### src/rtl/fastram_burst_ctrl.sv
// fastram_burst_ctrl: 68030 fast-RAM cycle controller.
// It decodes CPU cycles that hit the autoconfigured window and drives the following SRAM controls:
//   - bank/byte-lane chip selects,
//   - output enable,
//   - longword address bits [3:2],
//   - synchronous termination.
// Wait states and the number of banks are set by parameters.
// Optional 4-beat cache burst support is enabled with the macro TF_BURST_EN.
// Without TF_BURST_EN:
//   - CBACK is tied high,
//   - every cycle is a single beat,
//   - RAMA follows A[3:2].
// AS20 high acts as an asynchronous cycle abort, alongside RESET.
module fastram_burst_ctrl #(
  parameter int BANKS     = 2,
  parameter int BANK_LSB  = 21,
  parameter int WAIT_WS   = 1,
  parameter int BURST_WS  = 0,
  parameter int CACHEABLE = 1
) (
  input  logic               CLKCPU,
  input  logic               RESET,
  input  logic               AS20,
  input  logic               DS20,
  input  logic               RW20,
  input  logic [31:0]        A,
  input  logic [1:0]         SIZ,
  input  logic               DECODE,
  input  logic               CBREQ,
  output logic               CBACK,
  output logic               STERM,
  output logic               CIIN,
  output logic               INTCYCLE,
  output logic [4*BANKS-1:0] RAMCS,
  output logic               RAMOE,
  output logic [1:0]         RAMA
);

  localparam int          BANK_W     = (BANKS > 1) ? $clog2(BANKS) : 1;
  localparam logic [2:0]  WAIT_LAST  = 3'(WAIT_WS - 1);
  localparam logic [2:0]  BURST_LAST = 3'(BURST_WS);

  typedef enum logic [2:0] {
    S_IDLE  = 3'd0,
    S_WAIT  = 3'd1,
    S_ACK   = 3'd2,
`ifdef TF_BURST_EN
    S_BURST = 3'd3,
`endif
    S_DONE  = 3'd4
  } state_e;

  state_e             state_q, state_d;
  logic [2:0]         cnt_q, cnt_d;
  logic [BANK_W-1:0]  bank_q, bank_d;
  logic [3:0]         lanes_q, lanes_d;
  logic               rd_q, rd_d;
  logic [4*BANKS-1:0] ramcs_q, ramcs_d;
  logic               ramoe_q, ramoe_d;
  logic               sterm_q, sterm_d;
  logic               arst_n_s, start_s, active_s, strobe_s;
  logic [BANK_W-1:0]  bank_sel_s;
  logic               unused_s;
`ifdef TF_BURST_EN
  logic [1:0]         beat_q, beat_d;
  logic [1:0]         rama_q, rama_d;
  logic               cback_q, cback_d;
  logic               burst_req_s;
`endif

  // Byte lanes touched by a write.
  // Bit 3 is D31:24, the offset-0 byte.
  function automatic logic [3:0] lane_mask(input logic [1:0] k, input logic [1:0] siz);
    logic [2:0] n;
    logic [3:0] m;
    case (siz)
      2'b00:   n = 3'd4;
      2'b01:   n = 3'd1;
      2'b10:   n = 3'd2;
      default: n = 3'd3;
    endcase
    m = 4'b0000;
    for (int j = 0; j < 4; j++) begin
      if ((j >= int'(k)) && (j < int'(k) + int'(n))) begin
        m[3-j] = 1'b1;
      end else begin
        m[3-j] = m[3-j];
      end
    end
    return m;
  endfunction

  assign arst_n_s   = RESET & ~AS20;
  assign start_s    = ~AS20 & ~DS20 & ~DECODE;
  assign bank_sel_s = (BANKS > 1) ? A[BANK_LSB +: BANK_W] : {BANK_W{1'b0}};
  assign INTCYCLE   = AS20 | DECODE;
  assign CIIN       = (CACHEABLE != 0) ? 1'b1 : INTCYCLE;
  assign RAMCS      = ramcs_q;
  assign RAMOE      = ramoe_q;
  assign STERM      = sterm_q;
  assign unused_s   = ^{A, CBREQ};
`ifdef TF_BURST_EN
  assign burst_req_s = ~CBREQ & RW20 & (SIZ == 2'b00);
  assign CBACK       = cback_q;
  assign RAMA        = (state_q == S_IDLE) ? A[3:2] : rama_q;
`else
  assign CBACK       = 1'b1;
  assign RAMA        = A[3:2];
`endif

  // Next-state logic.
  // Decode, bank and lanes are captured only at cycle start.
  always_comb begin
    state_d = state_q;
    cnt_d   = cnt_q;
    bank_d  = bank_q;
    lanes_d = lanes_q;
    rd_d    = rd_q;
`ifdef TF_BURST_EN
    beat_d  = beat_q;
`endif
    case (state_q)
      S_IDLE: begin
        if (start_s) begin
          bank_d  = bank_sel_s;
          rd_d    = RW20;
          lanes_d = RW20 ? 4'b1111 : lane_mask(A[1:0], SIZ);
          cnt_d   = 3'd0;
`ifdef TF_BURST_EN
          beat_d  = 2'd0;
`endif
          if (WAIT_WS == 0) begin
            state_d = S_ACK;
          end else begin
            state_d = S_WAIT;
          end
        end else begin
          state_d = S_IDLE;
        end
      end
      S_WAIT: begin
        if (cnt_q == WAIT_LAST) begin
          state_d = S_ACK;
          cnt_d   = 3'd0;
        end else begin
          cnt_d   = cnt_q + 3'd1;
        end
      end
      S_ACK: begin
`ifdef TF_BURST_EN
        if (burst_req_s) begin
          state_d = S_BURST;
          beat_d  = 2'd1;
          cnt_d   = 3'd0;
        end else begin
          state_d = S_DONE;
        end
`else
        state_d = S_DONE;
`endif
      end
`ifdef TF_BURST_EN
      S_BURST: begin
        if (cnt_q != BURST_LAST) begin
          cnt_d = cnt_q + 3'd1;
        end else if ((beat_q == 2'd3) || CBREQ) begin
          state_d = S_DONE;
        end else begin
          beat_d = beat_q + 2'd1;
          cnt_d  = 3'd0;
        end
      end
`endif
      S_DONE:  state_d = S_DONE;
      default: state_d = S_IDLE;
    endcase
  end

  // Output decode from the next state, so the outputs are registered and aligned with the state.
  always_comb begin
    active_s = (state_d == S_WAIT) || (state_d == S_ACK);
    strobe_s = (state_d == S_ACK);
`ifdef TF_BURST_EN
    if (state_d == S_BURST) begin
      active_s = 1'b1;
      strobe_s = (cnt_d == BURST_LAST);
    end else begin
      active_s = active_s;
      strobe_s = strobe_s;
    end
    cback_d = ~(((state_d == S_ACK) && burst_req_s) ||
                ((state_d == S_BURST) && (beat_d != 2'd3)));
    rama_d  = A[3:2] + beat_d;
`endif
    ramcs_d = '1;
    for (int b = 0; b < BANKS; b++) begin
      if (active_s && (bank_d == BANK_W'(b))) begin
        ramcs_d[4*b +: 4] = ~lanes_d;
      end else begin
        ramcs_d[4*b +: 4] = 4'b1111;
      end
    end
    ramoe_d = ~(active_s & rd_d);
    sterm_d = ~strobe_s;
  end

  // State and output registers.
  // A reset or AS20 going high returns everything to idle immediately.
  always_ff @(posedge CLKCPU or negedge arst_n_s) begin
    if (!arst_n_s) begin
      state_q <= S_IDLE;
      cnt_q   <= 3'd0;
      bank_q  <= {BANK_W{1'b0}};
      lanes_q <= 4'b0000;
      rd_q    <= 1'b0;
      ramcs_q <= '1;
      ramoe_q <= 1'b1;
      sterm_q <= 1'b1;
`ifdef TF_BURST_EN
      beat_q  <= 2'd0;
      rama_q  <= 2'd0;
      cback_q <= 1'b1;
`endif
    end else begin
      state_q <= state_d;
      cnt_q   <= cnt_d;
      bank_q  <= bank_d;
      lanes_q <= lanes_d;
      rd_q    <= rd_d;
      ramcs_q <= ramcs_d;
      ramoe_q <= ramoe_d;
      sterm_q <= sterm_d;
`ifdef TF_BURST_EN
      beat_q  <= beat_d;
      rama_q  <= rama_d;
      cback_q <= cback_d;
`endif
    end
  end

endmodule

### config.mk
export PLATFORM = ihp-sg13g2
export DESIGN_NAME = fastram_burst_ctrl
export DESIGN_NICKNAME = d
export VERILOG_FILES = /design/src/rtl/fastram_burst_ctrl.sv
export SDC_FILE = /design/constraint.sdc
export NUM_CORES = 1
export LEC_CHECK = 0
export BUFFER_PORTS_ARGS = -buffer_cell sg13g2_buf_2
export CORE_MARGIN = 18
export CORE_UTILIZATION = 35
export CTS_CLUSTER_DIAMETER = 60
export DETAILED_ROUTE_END_ITERATION = 8
export HOLD_SLACK_MARGIN = 0.15
export PLACE_DENSITY_LB_ADDON = 0.25
export SLEW_MARGIN = 0
export SYNTH_ARGS = -nofsm -noshare
export SYNTH_HDL_FRONTEND = slang
export SYNTH_SLANG_ARGS = --single-unit
export TNS_END_PERCENT = 5
### constraint.sdc
create_clock -name CLKCPU -period 1.5 [get_ports CLKCPU]
set_input_delay 0.225 -clock CLKCPU [delete_from_list [all_inputs] [get_ports CLKCPU]]
set_output_delay 0.225 -clock CLKCPU [all_outputs]
set_load 0.02 [all_outputs]
# Word-level counts from Yosys, hierarchy flattened
# Index checks and enable logic that the tools add are counted.
dict set report totals {
  ff_bits 22
  out_inout_bits 15
  wordCells 71
  input_bits 41
}
dict set report classes {
  mux 22
  bitwise 12
  magnitude_cmp 7
  n_eq_ne 8
  add_sub_neg 2
  reduce_logical 12
}
# cell n
set op_table {}
lappend op_table {{1-bit by 32-bit less-than comparator with 1-bit output, first input constant} 1}
lappend op_table {{2-bit by 32-bit less-than comparator with 1-bit output, first input constant} 1}
lappend op_table {{3-bit by 32-bit less-than comparator with 1-bit output, first input constant} 1}
lappend op_table {{4-bit 2-to-1 mux} 5}
lappend op_table {{3-bit case mux with 3 select lines} 2}
lappend op_table {{3-bit 2-to-1 mux} 5}
lappend op_table {{1-bit 2-to-1 mux} 9}
lappend op_table {{3-bit by 1-bit equality test with 1-bit output, second input constant} 2}
lappend op_table {{3-bit by 2-bit equality test with 1-bit output, second input constant} 2}
lappend op_table {{3-bit logical NOT} 2}
lappend op_table {{1-bit NOT} 6}
lappend op_table {{3-bit case mux with 2 select lines} 1}
lappend op_table {{1-bit logical AND} 5}
lappend op_table {{2-bit by 3-bit adder with 4-bit output} 1}
lappend op_table {{1-bit bitwise AND} 4}
lappend op_table {{1-bit by 2-bit >= comparator with 1-bit output, first input constant} 2}
lappend op_table {{2-bit by 4-bit less-than comparator with 1-bit output, first input constant} 1}
lappend op_table {{4-bit NOT} 1}
lappend op_table {{3-bit by 1-bit adder with 3-bit output, second input constant} 1}
lappend op_table {{3-bit equality test, second input constant} 1}
lappend op_table {{2-bit by 1-bit equality test with 1-bit output, second input constant} 1}
lappend op_table {{2-bit equality test, second input constant} 1}
lappend op_table {{2-bit >= comparator, first input constant} 1}
lappend op_table {{2-bit logical NOT} 1}
lappend op_table {{other kinds (6)} 6}

# Depth between registers and ports, before layout
# Gate-level depths: netlist (run 1).
dict set report logic_depth {
  ltp_word 14
  mapped_depth 5
  depth_no_buf 4
}

# Least setup slack after synthesis (run 1)
# No wires, ideal clock.
dict set report synth_timing {
  path_type {input to register}
  from {input DECODE}
  to {register ramcs_q[4], in the netlist RAMCS[4]}
  t_required_ns 1.373
  n_path_buf 1
  setup_slack_ns 0.658
  cell_stages 5
  t_arrival_ns 0.714
  setup_time_ns 0.127
  path_cell_list {nor4_2 and2_1 buf_8 nand2_2 o21ai_1}
}
dict set report synth_via {
  elab_chain_cells 8
  elab_cells_between_ends 14
  cone_classes {eq/ne (2); mux (7); bitwise (3); reduce/logical (2)}
}
# element line_no
set synth_rtl {}
lappend synth_rtl {{start: declaration} 28} ;# input logic DECODE,
lappend synth_rtl {{1-bit NOT (*)} 94} ;# assign start_s = ~AS20 & ~DS20 & ~DECODE;
lappend synth_rtl {{1-bit bitwise AND (*)} 94}
lappend synth_rtl {{1-bit 2-to-1 mux} 124} ;# if (start_s) begin
lappend synth_rtl {{3-bit case mux with 3 select lines} 122} ;# case (state_q)
lappend synth_rtl {{3-bit by 1-bit equality test with 1-bit output / 3-bit by 2-bit equality test with 1-bit output (equally long branches)} 181} ;# active_s = (state_d == S_WAIT) || (state_d == S_ACK);
lappend synth_rtl {{1-bit logical OR} 181}
lappend synth_rtl {{1-bit logical AND} 197} ;# if (active_s && (bank_d == BANK_W'(b))) begin
lappend synth_rtl {{4-bit 2-to-1 mux (*)} 197}
lappend synth_rtl {{end signal: assignment} 230} ;# ramcs_q <= ramcs_d;
lappend synth_rtl {{end: declaration} 58} ;# logic [4*BANKS-1:0] ramcs_q, ramcs_d;
# Mark *: on every way between the ends. The rest lies on a longest branch, timed or not.
# A chain may end at the register's enable or synchronous reset.

# Final worst setup path (run 1)
dict set report layout_timing {
  from {register state_q[0]}
  to {register ramoe_q, in the netlist RAMOE}
}
dict set report layout_via {
  elab_chain_cells 7
  elab_cells_between_ends 13
  cone_classes {eq/ne (5); mux (3); bitwise (2); reduce/logical (3)}
}
# element line_no
set layout_rtl {}
lappend layout_rtl {{start: declaration} 53} ;# state_e state_q, state_d;
lappend layout_rtl {{start signal: assignment} 225} ;# state_q <= state_d;
lappend layout_rtl {{3-bit equality test / 3-bit by 2-bit equality test with 1-bit output (equally long branches)} 122}
lappend layout_rtl {{2-bit OR reduction (no source line)} --}
lappend layout_rtl {{3-bit case mux with 3 select lines} 122}
lappend layout_rtl {{3-bit by 1-bit equality test with 1-bit output / 3-bit by 2-bit equality test with 1-bit output (equally long branches)} 181}
lappend layout_rtl {{1-bit logical OR} 181}
lappend layout_rtl {{1-bit bitwise AND (*)} 203} ;# ramoe_d = ~(active_s & rd_d);
lappend layout_rtl {{1-bit NOT (*)} 203}
lappend layout_rtl {{end signal: assignment} 231} ;# ramoe_q <= ramoe_d;
lappend layout_rtl {{end: declaration} 59} ;# logic ramoe_q, ramoe_d;
# Marks and branches as above.

==> flow_summary.json, run 1 <==
{
  "status": "finished clean",
  "antenna_found_initial": 0,
  "avgSynthCellArea_um2": 16.5,
  "area_delta_synth_final_pct": 12.5,
  "hold_path_class": "primary input to flip-flop",
  "numClockSinks": 22,
  "worstSetupEndpointType": "flip-flop",
  "path_cells": "nor4_2 -> nand2_1 -> buf_1 -> nand2_1 -> o21ai_1",
  "critical_path_class": "flip-flop to flip-flop",
  "slew_headroom": 0.878,
  "fp.dieW_um": 110,
  "initial_core_util": 0.361,
  "syn-cell-area_um2": 1890,
  "post_cts_resized": 0,
  "drive_gt1_frac": 0.234,
  "dr.first_iter.drc_count": 19,
  "worstReg2RegStart": "state_q[0]$_DFF_PN0_",
  "ys_warn_count": 1,
  "stdcell_count": 141,
  "grt_pass1_wl_um": 5050,
  "drt_pass1_iterations": 4,
  "worst_pin_slew_ps": 306,
  "cts_root_buffer": "buf_4",
  "rows": 19,
  "drv_fanout": 0,
  "grt.total_usage": 0.0380,
  "holdPathStages": 2,
  "finalNetCount": 182,
  "drv_slew": 0,
  "htreeDepth": 2,
  "drcViolationCount": 0,
  "yosys_register_bits": 22,
  "synth_top_area_frac": 0.569,
  "core_um2": 5240,
  "yosysTopAreaCell": "dfrbpq_1",
  "wl_um": 2920,
  "critPathBufInv": 1,
  "slowest_stage": "dfrbpq_1",
  "rsz0062_at_grt": "no",
  "insertion_delay_ps": 190,
  "cts_tree": "built",
  "path_common_cell": "nand2_1",
  "taps": 0,
  "synthCells": 115,
  "critical_path_arrival_ps": 1070,
  "drv_cap": 0,
  "finClkSkew_ps": 4.59,
  "startpoint_type": "flip-flop",
  "hold_end": "RAMCS[3]$_DFF_PN1_",
  "post-dp-hpwl_um": 2330,
  "setup_tns_ps": 0,
  "path_clk_slew_ps": 40,
  "max_stage_delay_ps": 220,
  "hold_violations": 0,
  "setup_viol_count_final": 0,
  "grt_pass1_vias": 873,
  "dp_cells": 134,
  "ff2ff_path_depth": 5,
  "place.gp.congestion": 0.487,
  "yosysSeqAreaShare": 0.569,
  "synthTopCellsByArea": "dfrbpq_1 (57%), o21ai_1 (11%), nand2_1 (5.0%)",
  "vias": 810,
  "crit_required_ps": 1570,
  "overflow": 0,
  "critPathTopFamily": "simple AND/OR/NAND/NOR gates",
  "cp_max_fo": 8,
  "io_buffers": 21,
  "cts-buffers-inserted": 5,
  "die-area_um2": 12000,
  "min_from": "A[21]",
  "period_share": 0.670,
  "vias_per_cell": 5.74,
  "clk_path_buf_depth": 2,
  "die_y_um": 110,
  "p_per_area_nw_per_um2": 496,
  "cts_setup_buffers": 0,
  "leakage_nw": 200,
  "final_cell_mix": "dfrbpq_1 (22), o21ai_1 (22), buf_2 (22)",
  "min_period_ps": 1010,
  "ios": 56,
  "ant_nets": 0,
  "fmax_mhz": 994,
  "wl_per_cell_um": 20.7,
  "antenna_cells": 0,
  "crit_path_start": "state_q[0]$_DFF_PN0_",
  "synthDistinctLibCells": 25,
  "grt_max_degree": 9,
  "cts_hold_buffers": 0,
  "r2r_slack_ps": 490,
  "rr_endpoint": "RAMOE$_DFF_PN1_",
  "irDropWorstVdd_mv": 2.09
}
[area by class of cell]
cell class / instances / area [µm²]
clock buffers: 5 / 72.6
tie cells: 2 / 14.5
multi-input cells: 68 / 640
fillers: 335 / 3110
repair buffers: 25 / 221
flip-flops and latches: 22 / 1080
inverters: 17 / 92.5
clock inverters: 2 / 10.9
[metrics by stage]
step / area (µm²) / setup slack [ps] / total power, mW / hold slack, ps / utilization
global placement: 2050 / 428 / 0.813 / 282 / 0.391
CTS: 2130 / 489 / 1.07 / 194 / 0.407
detailed placement: 2050 / 401 / 0.815 / 283 / 0.391
finish: 2130 / 494 / 1.06 / 202 / 0.407
global route: 2130 / 380 / 1.09 / 191 / 0.407
floorplan: 1900 / 221 / 0.798 / 267 / -
[flip-flops by register name (all words and copies together) (netlist names)]
register  flops
rd_q          1
RAMCS         8
state_q       3
cnt_q         3
RAMOE         1
bank_q        1
lanes_q       4
STERM         1
[metal layers]
metal   global-route usage  part of all wire  vias to the layer above  routed length (µm)
Metal1                   -                 -                      437                   -
Metal2               0.101              0.56                      355                1630
Metal3              0.0570              0.43                       18                1240
Metal4                   0             0.017                        0                  51
Metal5                   0                 0                        -                   0
[worst max-delay path by stage]
stage                               endpoint  cells after the start  slack, ps
after floorplan           RAMCS[0]$_DFF_PN1_                      1        220
after global placement       RAMOE$_DFF_PN1_                      6        430
after detailed placement     RAMOE$_DFF_PN1_                      6        400
after CTS                    RAMOE$_DFF_PN1_                      5        490
after global routing         RAMOE$_DFF_PN1_                      5        380
final                        RAMOE$_DFF_PN1_                      5        490
[synthesized netlist by cell type]
cell and count:
a21o_1 1, a21oi_1 2, a221oi_1 1, and2_1 3
and3_1 1, buf_1 4, buf_2 1, buf_4 1
buf_8 1, dfrbpq_1 22, inv_1 17, mux2_1 1
nand2_1 13, nand2_2 3, nand3_1 7, nand3b_1 1
nor2_1 3, nor2_2 1, nor2b_1 3, nor3_1 3
nor4_2 1, o21ai_1 22, or2_2 1, tiehi 1
xnor2_1 1
[report_power, final]
group,total (mW),internal [mW],switching (mW)
registers,0.766,0.766,0
logic,0.0394,0.0141,0.0253
clock network,0.251,0.127,0.124
total,1.06,0.907,0.150
[cell families after synthesis]
logic type / share of synthesized area
and+or+nand+nor: 0.192
AOI/OAI and AO/OA: 0.129
buffers and inverters: 0.0891
DFF: 0.569
xor gates and xnor gates: 0.00766
muxes: 0.00958
other: 0.00383
No activity file was read; power rests on OpenSTA's default activity.
==> run 2, diff against run 1 <==
Clock period 1.5 ns to 0.8 ns, I/O delays scaled along.
==> flow_summary.json, run 2 (synthesis results as in run 1) <==
{
  "fin_ws_ps": -22.4,
  "area_delta_synth_final_pct": 24.1,
  "vias": 874,
  "p_per_area_nw_per_um2": 854,
  "setup_viol_count_final": 8,
  "multi_input_area_um2": 648,
  "grt_max_degree": 9,
  "antenna_found_initial": 0,
  "hold_violations": 0,
  "finalNetCount": 199,
  "fill_cells": 339,
  "drcViolationCount": 0,
  "fmax_mhz": 1220,
  "finClkSkew_ps": 4.89,
  "grt_pass1_vias": 957,
  "ant_nets": 0,
  "die-area_um2": 12000,
  "wl_per_cell_um": 19.4,
  "grtUsagemetal2": 0.0983,
  "drv_fanout": 0,
  "largest_reg_flops": 8,
  "crit_required_ps": 880,
  "worst_pin_slew_ps": 214,
  "rsz0062_at_grt": "yes",
  "core_um2": 5240,
  "violations": "setup timing",
  "io_buffers": 21,
  "cts_tree": "built",
  "critical_path_arrival_ps": 900,
  "drt_pass1_iterations": 4,
  "grt.total_usage": 0.0388,
  "numClockSinks": 22,
  "leakage_nw": 188,
  "power_mw": 2.01,
  "place.gp.congestion": 0.494,
  "grt_util_metal4": 0,
  "rows": 19,
  "design_area_um2": 2350,
  "htreeDepth": 2,
  "fp.dieW_um": 110,
  "ios": 56,
  "period_share": 1.03,
  "setup_tns_ps": -84.2,
  "taps": 0,
  "clk_path_buf_depth": 2,
  "dr.first_iter.drc_count": 29,
  "final_cell_mix": "buf_2 (24), o21ai_1 (22), dfrbpq_1 (20)",
  "insertion_delay_ps": 190,
  "cts-buffers-inserted": 5,
  "drive_gt1_frac": 0.285,
  "vias_per_cell": 5.53,
  "worstSetupEndpointType": "flip-flop",
  "wl_um": 3060,
  "grt_pass1_wl_um": 5180,
  "r2r_slack_ps": -20,
  "slew_headroom": 0.915,
  "overflow": 0,
  "irDropWorstVdd_mv": 3.09,
  "drv_slew": 0,
  "die_y_um": 110,
  "cp_max_fo": 5,
  "status": "complete, but fails checks",
  "antenna_cells": 0,
  "cts_root_buffer": "buf_4",
  "use_metal3": 0.0615,
  "dpl_cell_area_um2": 2200,
  "path_clk_slew_ps": 50,
  "hold_path_class": "primary input to flip-flop",
  "post-dp-hpwl_um": 2370,
  "drv_cap": 0,
  "initial_core_util": 0.361,
  "seqCellArea_um2": 1080,
  "grt.busiest_layer": "Metal2",
  "min_period_ps": 822,
  "critical_path_class": "flip-flop to flip-flop",
  "final_common_cell": "buf_2",
  "startpoint_type": "flip-flop"
}
-- run 2: cell types whose count changed in the layout (fill, tap and decap cells not counted), sizes merged --
cell	change
dlygate4sd3	+3
buf	+14
-- run 2: what timing repair did --
action	in CTS	in global routing
hold buffers	3	0
pin swaps	5	5
setup endpoints to repair	14	21
setup buffers	1	0
hold endpoints to repair	3	0
gates resized for setup	4	3
-- run 2: final cells by class --
type                       instances  share of cell area
inverter                          17              0.0394
tie                                2             0.00617
clock inverter                     2             0.00463
multi-input combinational         68               0.275
sequential                        22               0.460
clock buffer                       5              0.0309
timing repair buffer              42               0.184
-- run 2: through the flow --
stage	worst slack [ps]	cells	hold slack, ps	util
2_1_floorplan	-41.1	116	201	-
3_3_place_gp	-89.3	147	240	0.420
3_5_place_dp	-80.7	147	240	0.420
4_1_cts	-22.4	158	207	0.448
5_1_grt	-101	158	226	0.449
6_report	-22.4	158	218	0.449
-- run 2: critical path, cell delays in order (launching register included) --
cell and delay, ps:
dfrbpq_2 190, nor2_2 100, and2_2 150, mux2_1 160, a21o_1 110
-- run 2: path summary, 6_finish.rpt --
kind                                      start  cells past startpoint                    to
setup / recovery           state_q[2]$_DFF_PN0_                      4  cnt_q[2]$_DFFE_PN0P_
hold / removal                             RW20                      3    RAMCS[6]$_DFF_PN1_
setup reg to reg           state_q[2]$_DFF_PN0_                      4  cnt_q[2]$_DFFE_PN0P_
hold reg to reg                  rd_q$_DFF_PN0_                      2        rd_q$_DFF_PN0_
max in group asynchronous                  AS20                      4    RAMCS[0]$_DFF_PN1_
min in group asynchronous                 RESET                      2  state_q[2]$_DFF_PN0_
-- run 2: where the power goes --
| part | switching (mW) | internal, mW | total (mW) |
|---|---|---|---|
| clock | 0.232 | 0.238 | 0.469 |
| combinational | 0.0528 | 0.0502 | 0.103 |
| sequential | 0 | 1.44 | 1.44 |
-- run 2: metal layers --
| layer | vias up | wire, µm |
|---|---|---|
| Metal5 | - | 0 |
| Metal4 | 0 | 84 |
| Metal3 | 11 | 1350 |
| Metal2 | 393 | 1630 |
| Metal1 | 470 | - |
